===== config.mk =====
export PLATFORM = ihp-sg13g2
export DESIGN_NAME = maxnet_ctrl
export DESIGN_NICKNAME = d
export VERILOG_FILES = /design/src/rtl/maxnet_ctrl.sv
export SDC_FILE = /design/constraint.sdc
export NUM_CORES = 1
export LEC_CHECK = 0
export BUFFER_PORTS_ARGS = -buffer_cell sg13g2_buf_4
export CORE_ASPECT_RATIO = 0.7
export CORE_MARGIN = 25
export CORE_UTILIZATION = 54
export CTS_CLUSTER_SIZE = 7
export DETAILED_ROUTE_END_ITERATION = 10
export HOLD_SLACK_MARGIN = 0.15
export PLACE_DENSITY = 0.85
export SLEW_MARGIN = 20
export SYNTH_ARGS = -nofsm -noshare
export SYNTH_HDL_FRONTEND = slang
export SYNTH_SLANG_ARGS = --single-unit

===== constraint.sdc =====
create_clock -name clk -period 2.4 [get_ports clk]
set_clock_uncertainty 0.05 [all_clocks]
set_input_delay 0.36 -clock clk [delete_from_list [all_inputs] [get_ports clk]]
set_output_delay 0.36 -clock clk [all_outputs]
set_load 0.02 [all_outputs]

===== src/rtl/maxnet_ctrl.sv =====
// maxnet_ctrl: sequencer for a four-unit MAXNET winner-take-all network.
// Loads the initial activations (negative values clamped to zero), then
// repeats MULT/UPDATE/CHECK until at most one activation remains nonzero,
// and reports the surviving index and value.
//
// Optional feature: define MAXNET_TIMEOUT_EN to stop a run that still has
// more than one nonzero activation once iter_count reaches MAX_ITER; the
// run then ends with timeout=1 and no valid winner. Without the macro the
// iteration count is unbounded, timeout is tied low and MAX_ITER is unused.
//
// Handshake with the processing units: en1 is a one-cycle strobe telling
// the units to capture their products of pu_a0..3; en2 is a one-cycle
// strobe during which pu_new0..3 must be valid, and they are loaded into
// pu_a0..3 on the rising edge that ends that cycle. No back-pressure exists.
module maxnet_ctrl #(
    parameter int MAX_ITER = 15,
    parameter int ITER_W   = 4
) (
    input  logic              clk,
    input  logic              rst,
    input  logic              start,
    input  logic [4:0]        a_in0,
    input  logic [4:0]        a_in1,
    input  logic [4:0]        a_in2,
    input  logic [4:0]        a_in3,
    input  logic [4:0]        pu_new0,
    input  logic [4:0]        pu_new1,
    input  logic [4:0]        pu_new2,
    input  logic [4:0]        pu_new3,
    output logic [4:0]        pu_a0,
    output logic [4:0]        pu_a1,
    output logic [4:0]        pu_a2,
    output logic [4:0]        pu_a3,
    output logic              en1,
    output logic              en2,
    output logic              busy,
    output logic              done,
    output logic [1:0]        winner,
    output logic              winner_valid,
    output logic [4:0]        result,
    output logic [ITER_W-1:0] iter_count,
    output logic              timeout
);

    typedef enum logic [2:0] {
        S_IDLE   = 3'd0,
        S_LOAD   = 3'd1,
        S_MULT   = 3'd2,
        S_UPDATE = 3'd3,
        S_CHECK  = 3'd4,
        S_DONE   = 3'd5
    } state_t;

    state_t state;
    state_t state_nxt;

    logic [4:0] act     [4];
    logic [4:0] a_init  [4];
    logic [4:0] a_new   [4];
    logic [2:0] nz_count;
    logic [1:0] nz_idx;
    logic [4:0] nz_val;
    logic       hit_limit;
    logic       finish_run;

    assign a_init[0] = a_in0;
    assign a_init[1] = a_in1;
    assign a_init[2] = a_in2;
    assign a_init[3] = a_in3;
    assign a_new[0]  = pu_new0;
    assign a_new[1]  = pu_new1;
    assign a_new[2]  = pu_new2;
    assign a_new[3]  = pu_new3;

    assign pu_a0 = act[0];
    assign pu_a1 = act[1];
    assign pu_a2 = act[2];
    assign pu_a3 = act[3];

    // Count surviving activations; the last nonzero one is the winner candidate
    always_comb begin
        nz_count = '0;
        nz_idx   = '0;
        nz_val   = '0;
        for (int i = 0; i < 4; i++) begin
            if (act[i] != 5'd0) begin
                nz_count = nz_count + 3'd1;
                nz_idx   = 2'(i);
                nz_val   = act[i];
            end
        end
    end

`ifdef MAXNET_TIMEOUT_EN
    assign hit_limit = (nz_count > 3'd1) && (iter_count == ITER_W'(MAX_ITER));
`else
    assign hit_limit = 1'b0;
`endif

    assign finish_run = (nz_count <= 3'd1) || hit_limit;

    // State register
    always_ff @(posedge clk or posedge rst) begin
        if (rst) begin
            state <= S_IDLE;
        end else begin
            state <= state_nxt;
        end
    end

    // Next-state logic; start only matters in IDLE
    always_comb begin
        state_nxt = state;
        case (state)
            S_IDLE:   if (start) state_nxt = S_LOAD;
            S_LOAD:   state_nxt = S_MULT;
            S_MULT:   state_nxt = S_UPDATE;
            S_UPDATE: state_nxt = S_CHECK;
            S_CHECK:  state_nxt = finish_run ? S_DONE : S_MULT;
            S_DONE:   state_nxt = S_IDLE;
            default:  state_nxt = S_IDLE;
        endcase
    end

    // Moore outputs decoded from the state
    always_comb begin
        en1  = (state == S_MULT);
        en2  = (state == S_UPDATE);
        busy = (state != S_IDLE);
        done = (state == S_DONE);
    end

    // Datapath registers: activations, iteration count and run results
    always_ff @(posedge clk or posedge rst) begin
        if (rst) begin
            for (int i = 0; i < 4; i++) act[i] <= '0;
            iter_count   <= '0;
            timeout      <= 1'b0;
            winner       <= '0;
            winner_valid <= 1'b0;
            result       <= '0;
        end else begin
            case (state)
                S_LOAD: begin
                    for (int i = 0; i < 4; i++) begin
                        act[i] <= a_init[i][4] ? 5'd0 : a_init[i];
                    end
                    iter_count   <= '0;
                    timeout      <= 1'b0;
                    winner_valid <= 1'b0;
                end
                S_UPDATE: begin
                    for (int i = 0; i < 4; i++) act[i] <= a_new[i];
                    if (iter_count != {ITER_W{1'b1}}) begin
                        iter_count <= iter_count + 1'b1;
                    end
                end
                S_CHECK: begin
                    if (finish_run) begin
                        if (nz_count == 3'd1) begin
                            winner       <= nz_idx;
                            result       <= nz_val;
                            winner_valid <= 1'b1;
                        end else begin
                            winner       <= '0;
                            result       <= '0;
                            winner_valid <= 1'b0;
                        end
                        timeout <= hit_limit;
                    end
                end
                default: ;
            endcase
        end
    end

endmodule


==> impl_metrics.py, run 1 <==
metrics = {
    "synth": {
        "synth_top_area_cell": "dfrbpq_1",
        "syn_area_mm2": 0.00346,
        "ys_seq_elements": 35,
        "synth_nets": 266,
        "syn_area_per_cell_um2": 15.5,
        "netlist-cell-type-count": 28,
        "synth_top_area_share_pct": 49.6,
        "synth_ff_type": "dfrbpq_1",
        "postSynthCellCount": 223,
        "synth.area.top_cells": "dfrbpq_1 50%, o21ai_1 8.1%, a22oi_1 4.7%",
        "yosysWarningCount": 1,
        "ys_seq_area_share_pct": 49.6,
    },
    "power": {
        "power.leakage_nw": 121,
        "ir_worst_vdd_v": 0.00349,
        "powerDensity_mw_per_mm2": 549,
    },
    "detailed_routing": {
        "drc": 0,
        "dr.first_iter.drc_count": 146,
        "antenna_left": 0,
        "routed_wl_um": 9110,
        "via_per_inst": 6.19,
        "dr.pass1.iters": 4,
        "vias": 1969,
        "wl_per_cell_um": 28.6,
    },
    "die": {
        "dieArea_mm2": 0.0170,
        "num_rows": 17,
        "initial_core_util_pct": 56.6,
        "well_tap_count": 0,
        "core_mm2": 0.00611,
        "die_y_um": 117,
        "boundaryPins": 80,
        "die_w_um": 146,
    },
    "timing": {
        "setup-tns-final_ns": 0,
        "tightest_slew_ns": 0.371,
        "rsz0062_at_grt": "no",
        "period_share_pct": 65.1,
        "hold_slack_ns": 0.244,
        "period_minus_slack_ns": 1.56,
        "worst_slack_ns": 0.837,
        "fmax_ghz": 0.640,
        "slew_headroom_pct": 85.2,
        "finalHoldViolations": 0,
        "drv_slew": 0,
        "setup_viol": 0,
        "drv_fanout": 0,
    },
    "setup_path": {
        "crit_path_max_incr_delay_ns": 0.38,
        "worst-setup-path-type": "reg2reg",
        "cpMaxStageDelayCell": "nand3b_1",
        "cp-start-kind": "flip-flop",
        "critPathTopFamily": "simple AND/OR/NAND/NOR gates",
        "crit_arrival_ns": 1.59,
        "cp-end-kind": "flip-flop",
        "path_buf_inv": 0,
        "r2r-start": "pu_a3[1]",
        "required_ns": 2.43,
        "cp_max_fo": 8,
        "crit_start": "pu_a3[1]",
        "path_cells": "or4_1, nor4_2, nand3b_1, nand3_1, o21ai_1",
    },
    "hold_path": {
        "min_from": "result[4]",
        "hold_class": "reg2reg",
    },
    "clock_network": {
        "clock_latency_ns": 0.22,
        "cts_hold_buf": 0,
        "cts_made_buffers": 9,
        "postCtsSetupRepairBufs": 0,
        "clock_sinks": 35,
        "htreeDepth": 3,
        "cts_tree": "done",
        "cts_buffer_depth": 2,
        "clk_pin_slew_ns": 0.04,
        "post_cts_resized": 0,
        "clockRootBuffer": "buf_4",
    },
    "grt": {
        "grt_max_degree": 9,
        "grt_first_pass_wirelength_um": 14300,
        "overflow": 0,
        "track_usage_pct": 7.46,
        "grt_pass1_vias": 2068,
        "antenna_found_initial": 0,
    },
    "final_layout": {
        "final_cell_mix": "87 x buf_4, 35 x dfrbpq_1, 31 x o21ai_1, 22 x nand2_1, 17 x inv_1",
        "n_antenna_cell": 0,
        "layout_commonest_cell": "buf_4",
        "final_nets": 358,
        "area_delta_synth_final_pct": 37.6,
        "n_fill_cell": 273,
        "drive_gt1_share_pct": 28.6,
    },
    "placement": {
        "io_buffers": 78,
        "gp_congestion": 0.567,
        "hpwl_um": 7700,
        "pre_cts_ws_ns": 0.892,
    },
    "status": {
        "outcome": "finished, final reports clean",
    },
    "run": {
        "drv_cap": 0,
    },
}
==> cells by family after synthesis <==
kind of cell | count (synthesis) | share of synthesized area (%)
compound gates | 74 | 21.9
buf+inv | 24 | 4.73
xor+xnor | 1 | 0.420
simple gates | 88 | 23.1
other cells | 1 | 0.210
flops | 35 | 49.6
==> registers in the layout, indices dropped and copies added, names as in the netlist <==
name          flops
winner            2
pu_a3             5
pu_a1             5
pu_a0             5
pu_a2             5
state             3
winner_valid      1
iter_count        4
result            5
==> metal layers <==
metal   global-route usage, %  wire length (um)  vias to the layer above
Metal2                   18.2              4580                      914
Metal1                      -                 -                     1011
Metal4                      0               249                        0
Metal3                   12.3              4270                       44
Metal5                      0                 0                        -
==> path summary, 6_finish.rpt <==
path / end / slack, ns / cells past startpoint
max reg2reg: result[0] / 0.84 / 5
min reg2reg: result[4] / 0.24 / 2
max: result[0] / 0.84 / 5
min: result[4] / 0.24 / 2
max in group asynchronous: winner_valid / 1.34 / 4
min in group asynchronous: pu_a3[3] / 0.42 / 2
==> area by class of cell <==
| cell class | instances | area, um^2 | area share (%) |
|---|---|---|---|
| Clock buffer | 9 | 131 | 2.75 |
| Tie cell | 1 | 7.26 | 0.153 |
| Clock inverter | 5 | 27.2 | 0.572 |
| Sequential cell | 35 | 1710 | 36.0 |
| Inverter | 12 | 65.3 | 1.37 |
| Timing Repair Buffer | 93 | 1240 | 26.1 |
| Multi-Input combinational cell | 163 | 1570 | 33.0 |
==> synthesized netlist by cell type, types with 6 or more instances <==
cell type	count
a21o_1	6
a21oi_1	15
a221oi_1	7
a22oi_1	15
buf_1	9
dfrbpq_1	35
inv_1	12
nand2_1	22
nand2b_1	10
nand3_1	10
nor2_1	15
nor2b_1	6
o21ai_1	31
==> through the flow <==
step	power, mW	cells	util, %	cell area [um^2]
2_1_floorplan	1.86	223	-	3460
3_3_place_gp	2.31	304	75.3	4600
3_5_place_dp	2.34	304	75.3	4600
4_1_cts	2.62	318	77.9	4760
5_1_grt	2.78	318	77.9	4760
6_report	2.61	318	77.9	4760
==> tightest hold or removal path: cells and delay by family, from the launching register on <==
kind | cells | cell delay, ns
AOI/OAI and AO/OA | 1 | 0.04
DFF | 1 | 0.18
and+or+nand+nor | 1 | 0.04
==> report_power, final <==
group / total, mW / switching (mW) / internal, mW
Combinational: 1.09 / 0.608 / 0.478
Sequential: 1.24 / 0.157 / 1.08
Clock: 0.282 / 0.138 / 0.144
Total: 2.61 / 0.903 / 1.71
Note: power is estimated with default switching activity, not from simulation.
==> inputs of run 2 (changes only) <==
CORE_UTILIZATION = 45   (was 54)
PLACE_DENSITY = 0.75   (was 0.85)
clock period = 1.4 ns   (was 2.4 ns; I/O delays follow)
==> impl_metrics.py, run 2 (synthesis gave the netlist of run 1 again) <==
metrics = {
    "timing": {
        "setup_viol": 0,
        "hold_slack_ns": 0.157,
        "rsz0062_at_grt": "no",
        "period_minus_slack_ns": 1.30,
        "finalHoldViolations": 0,
        "fmax_ghz": 0.769,
        "drv_slew": 0,
        "tightest_slew_ns": 0.368,
        "drv_fanout": 0,
        "slew_headroom_pct": 85.3,
        "setup-tns-final_ns": 0,
        "period_share_pct": 92.9,
        "worst_slack_ns": 0.0995,
    },
    "clock_network": {
        "clock_sinks": 35,
        "clockRootBuffer": "buf_4",
        "clk_pin_slew_ns": 0.04,
        "cts_made_buffers": 9,
        "cts_buffer_depth": 2,
        "htreeDepth": 3,
        "cts_tree": "done",
        "clock_latency_ns": 0.23,
    },
    "setup_path": {
        "critPathCapture": "result[4]",
        "r2r_cells": 6,
        "worst-setup-path-type": "reg2reg",
        "regToRegSetupSlack_ns": 0.1,
        "cp-end-kind": "flip-flop",
        "cp-start-kind": "flip-flop",
        "crit_arrival_ns": 1.35,
        "r2r-end": "result[4]",
        "crit_start": "pu_a2[2]",
        "cp_max_fo": 5,
        "required_ns": 1.45,
        "r2r-start": "pu_a2[2]",
    },
    "placement": {
        "dp.cells": 327,
        "hpwl_um": 7950,
        "gp_congestion": 0.575,
        "io_buffers": 78,
        "pre_cts_ws_ns": 0.102,
    },
    "power": {
        "power.leakage_nw": 185,
        "ir_worst_vdd_v": 0.0131,
        "powerDensity_mw_per_mm2": 894,
    },
    "grt": {
        "antenna_found_initial": 0,
        "grt_max_degree": 9,
        "overflow": 0,
        "grt_first_pass_wirelength_um": 14800,
        "grt_pass1_vias": 2242,
        "track_usage_pct": 6.95,
    },
    "final_layout": {
        "n_antenna_cell": 0,
        "drive_gt1_share_pct": 26.3,
        "layout_commonest_cell": "buf_4",
        "final_nets": 398,
        "final_cell_mix": "88 x buf_4, 39 x buf_1, 35 x dfrbpq_1, 31 x o21ai_1, 21 x nand2_1",
        "final_cells": 358,
        "post-route-util_pct": 69.3,
        "area_delta_synth_final_pct": 50.1,
    },
    "hold_path": {
        "hold_class": "in2reg",
    },
    "detailed_routing": {
        "via_per_inst": 5.78,
        "antenna_left": 0,
        "drc": 0,
        "dr.pass1.iters": 4,
        "wl_per_cell_um": 27.0,
        "dr.first_iter.drc_count": 118,
        "routed_wl_um": 9670,
        "vias": 2070,
    },
    "die": {
        "die_y_um": 123,
        "num_rows": 19,
        "well_tap_count": 0,
        "boundaryPins": 80,
        "core_mm2": 0.00748,
        "die_w_um": 155,
        "initial_core_util_pct": 46.2,
        "dieArea_mm2": 0.0191,
    },
    "run": {
        "drv_cap": 0,
    },
    "status": {
        "outcome": "finished, final reports clean",
    },
}
run 2: cell types whose count changed in the layout (fill, tap and decap cells not counted):
cell / before / now
nand2_2: 0 / 1
dlygate4sd3_1: 0 / 14
nand2_1: 22 / 21
buf_2: 0 / 1
buf_4: 87 / 88
buf_1: 15 / 39
run 2: worst min-delay path by stage:
stage | depth (start not counted) | startpoint | slack (ns) | to
final | 3 | a_in2[3] | 0.16 | pu_a2[3]
after CTS | 3 | a_in2[3] | 0.15 | pu_a2[3]
after detailed placement | 2 | winner[1] | 0.23 | winner[1]
after global routing | 4 | a_in1[4] | 0.16 | pu_a1[3]
after global placement | 2 | winner[0] | 0.23 | winner[0]
after floorplan | 2 | pu_new0[4] | 0.26 | pu_a0[4]
run 2: report_power, final:
group          internal [mW]  total, mW  switching [mW]
Sequential              1.86       2.06           0.202
Clock                  0.246      0.486           0.240
Combinational          0.928       2.09            1.16
run 2: layout make-up:
cell class	count	area, um^2
clock inverters	5	27.2
repair buffers	133	1670
fillers	368	2290
flip-flops and latches	35	1710
clock buffers	9	131
inverters	12	65.3
multi-input cells	163	1570
tie cells	1	7.26
run 2: critical path, cell delays in order (launching register included):
cell      delay [ns]
dfrbpq_1        0.21
or4_1           0.26
nor4_2          0.21
buf_1           0.13
a221oi_1        0.07
buf_1           0.14
o21ai_1         0.10
run 2: routing by layer:
| layer | GRT usage (%) | routed length, um | vias to the layer above |
|---|---|---|---|
| Metal2 | 15.4 | 4700 | 938 |
| Metal1 | - | - | 1092 |
| Metal5 | 0 | 0 | - |
| Metal4 | 0.329 | 304 | 0 |
| Metal3 | 12.4 | 4670 | 40 |
run 2: what timing repair did:
item / CTS / global route
setup buffers: 0 / 3
gates resized for setup: 0 / 2
endpoints found under the hold margin: 10 / 4
hold buffers: 10 / 4
setup endpoints to repair: 0 / 4
run 2: through the flow:
step           total power, mW  cell area, um^2
4_1_cts                   4.63             5090
6_report                  4.64             5190
3_5_place_dp              4.13             4770
3_3_place_gp              4.08             4770
2_1_floorplan             3.19             3460
5_1_grt                   4.96             5190
==> inputs of run 3 (changes only) <==
ABC_AREA = 1   (was unset)
==> impl_metrics.py, run 3 <==
metrics = {
    "synth": {
        "synth.most_common_cell": "nand2_1",
        "synth_top_area_cell": "dfrbpq_1",
        "synth.area.top_cells": "dfrbpq_1 51%, nand2_1 17%, nand3_1 12%",
        "ys_seq_elements": 35,
        "ys_seq_area_share_pct": 51.1,
        "yosysWarningCount": 1,
        "postSynthCellCount": 237,
        "synth_ff_type": "dfrbpq_1",
        "synth_top_area_share_pct": 51.1,
        "netlist-cell-type-count": 21,
        "syn_area_per_cell_um2": 14.2,
        "synthTopCellsByCount": "78 x nand2_1, 44 x nand3_1, 35 x dfrbpq_1",
        "synth_nets": 280,
        "syn_area_mm2": 0.00336,
    },
    "final_layout": {
        "n_antenna_cell": 0,
        "area_delta_synth_final_pct": 60.1,
        "post-route-util_pct": 76.9,
        "final_cell_mix": "88 x buf_4, 78 x nand2_1, 44 x nand3_1, 37 x dlygate4sd3_1, 35 x dfrbpq_1",
        "layout_commonest_cell": "buf_4",
        "final_nets": 422,
        "drive_gt1_share_pct": 27.7,
    },
    "clock_network": {
        "clock_sinks": 35,
        "cts_made_buffers": 9,
        "clk_pin_slew_ns": 0.04,
        "cts_buffer_depth": 2,
        "htreeDepth": 3,
        "clock_latency_ns": 0.23,
        "clockRootBuffer": "buf_4",
        "cts_tree": "done",
    },
    "timing": {
        "setup_viol": 0,
        "period_share_pct": 91.9,
        "tightest_slew_ns": 0.235,
        "slew_headroom_pct": 90.6,
        "fmax_ghz": 0.777,
        "setup-tns-final_ns": 0,
        "drv_slew": 0,
        "drv_fanout": 0,
        "rsz0062_at_grt": "no",
        "period_minus_slack_ns": 1.29,
        "finalHoldViolations": 0,
    },
    "power": {
        "powerDensity_mw_per_mm2": 812,
        "ir_worst_vdd_v": 0.0124,
        "power.leakage_nw": 151,
    },
    "run": {
        "drv_cap": 0,
    },
    "grt": {
        "grt_max_degree": 9,
        "track_usage_pct": 7.59,
        "overflow": 0,
        "grt_first_pass_wirelength_um": 15200,
        "antenna_found_initial": 0,
        "grt_pass1_vias": 2122,
    },
    "setup_path": {
        "cp-end-kind": "flip-flop",
        "worst-setup-path-type": "reg2reg",
        "crit_arrival_ns": 1.35,
        "critPathCapture": "pu_a3[3]",
        "r2r-end": "pu_a3[3]",
        "regToRegSetupSlack_ns": 0.11,
        "r2r_cells": 7,
        "cp_max_fo": 8,
        "crit_start": "state[2]",
        "cp-start-kind": "flip-flop",
        "required_ns": 1.47,
        "r2r-start": "state[2]",
    },
    "detailed_routing": {
        "via_per_inst": 5.41,
        "wl_metal4_um": 274,
        "drc": 0,
        "wl_metal2_um": 5350,
        "dr.pass1.iters": 4,
        "routed_wl_um": 9780,
        "dr_wl_metal3_um": 4150,
        "wl_per_cell_um": 25.6,
        "antenna_left": 0,
        "vias": 2067,
        "dr.first_iter.drc_count": 121,
    },
    "die": {
        "well_tap_count": 0,
        "num_rows": 18,
        "core_mm2": 0.00699,
        "boundaryPins": 80,
        "dieArea_mm2": 0.0187,
        "initial_core_util_pct": 48.1,
        "die_y_um": 122,
        "die_w_um": 153,
    },
    "status": {
        "outcome": "finished, final reports clean",
    },
    "hold_path": {
        "hold_class": "in2reg",
    },
    "placement": {
        "hpwl_um": 7280,
        "io_buffers": 78,
        "gp_congestion": 0.542,
    },
}
run 3: cell types whose count changed after synthesis, moves of 5 or more:
| cell | before | now |
|---|---|---|
| buf_1 | 9 | 4 |
| a22oi_1 | 15 | 5 |
| inv_1 | 12 | 17 |
| a21o_1 | 6 | 0 |
| a21oi_1 | 15 | 8 |
| nand2_1 | 22 | 78 |
| nand2b_1 | 10 | 5 |
| o21ai_1 | 31 | 9 |
| nand3_1 | 10 | 44 |
| a221oi_1 | 7 | 0 |
run 3: kinds of logic (layout without fill, tap and decap cells):
kind of cell / count (synthesis) / in the layout / synth area share, %
buf+inv: 24 / 169 / 4.54
flops: 35 / 35 / 51.1
compound gates: 23 / 23 / 6.64
other cells: 1 / 1 / 0.216
simple gates: 154 / 154 / 37.5
run 3: area by class of cell:
class	count	area (um^2)
clock buffer	9	131
clock inverter	5	27.2
timing repair buffer	137	1910
sequential	35	1710
tie	1	7.26
fill	309	1610
multi-input combinational	177	1480
inverter	18	99.8
run 3: worst max-delay path, cell delays in order (launching register included):
cell           delay (ns)
dfrbpq_1             0.19
inv_1                0.06
nand2_2              0.10
nor2_2               0.14
buf_4                0.14
nand3_1              0.07
nand3_1              0.05
dlygate4sd3_1        0.37
run 3: where the power goes:
part | switching, mW | internal, mW | total [mW]
Clock | 0.242 | 0.246 | 0.488
Combinational | 1.02 | 0.823 | 1.85
Sequential | 0.203 | 1.83 | 2.03
Total | 1.47 | 2.90 | 4.36
run 3: how the worst min path moves through the flow:
| stage | from | to | slack, ns | depth (start not counted) |
|---|---|---|---|---|
| final | a_in2[4] | pu_a2[0] | 0.18 | 4 |
| after global routing | a_in2[4] | pu_a2[0] | 0.20 | 4 |
| after CTS | a_in2[4] | pu_a2[0] | 0.18 | 4 |
| after detailed placement | winner[1] | winner[1] | 0.24 | 2 |
| after global placement | winner[1] | winner[1] | 0.24 | 2 |
| after floorplan | pu_new0[4] | pu_a0[4] | 0.26 | 2 |
run 3: what timing repair did:
item	4_1_cts	5_1_grt
resized for setup	0	2
setup endpoints to repair	0	4
hold endpoints to repair	21	0
hold buffers	37	0
setup buffers	0	6
run 3: per-layer routing:
layer	vias up	track usage (%)	share of wire [%]
Metal5	-	0	0
Metal3	51	11.1	42
Metal2	927	20.6	55
Metal1	1089	-	-
Metal4	0	0	2.8
run 3: per-stage QoR:
stage	std cells	hold WS, ns	power [mW]	cell area, um^2	worst slack (ns)
floorplan	237	0.259	2.97	3360	0.291
global placement	325	0.237	3.74	4560	0.182
detailed placement	325	0.241	3.76	4560	0.140
CTS	376	0.178	4.33	5330	0.0216
global route	382	0.195	4.68	5380	0.00668
finish	382	0.182	4.36	5380	0.114
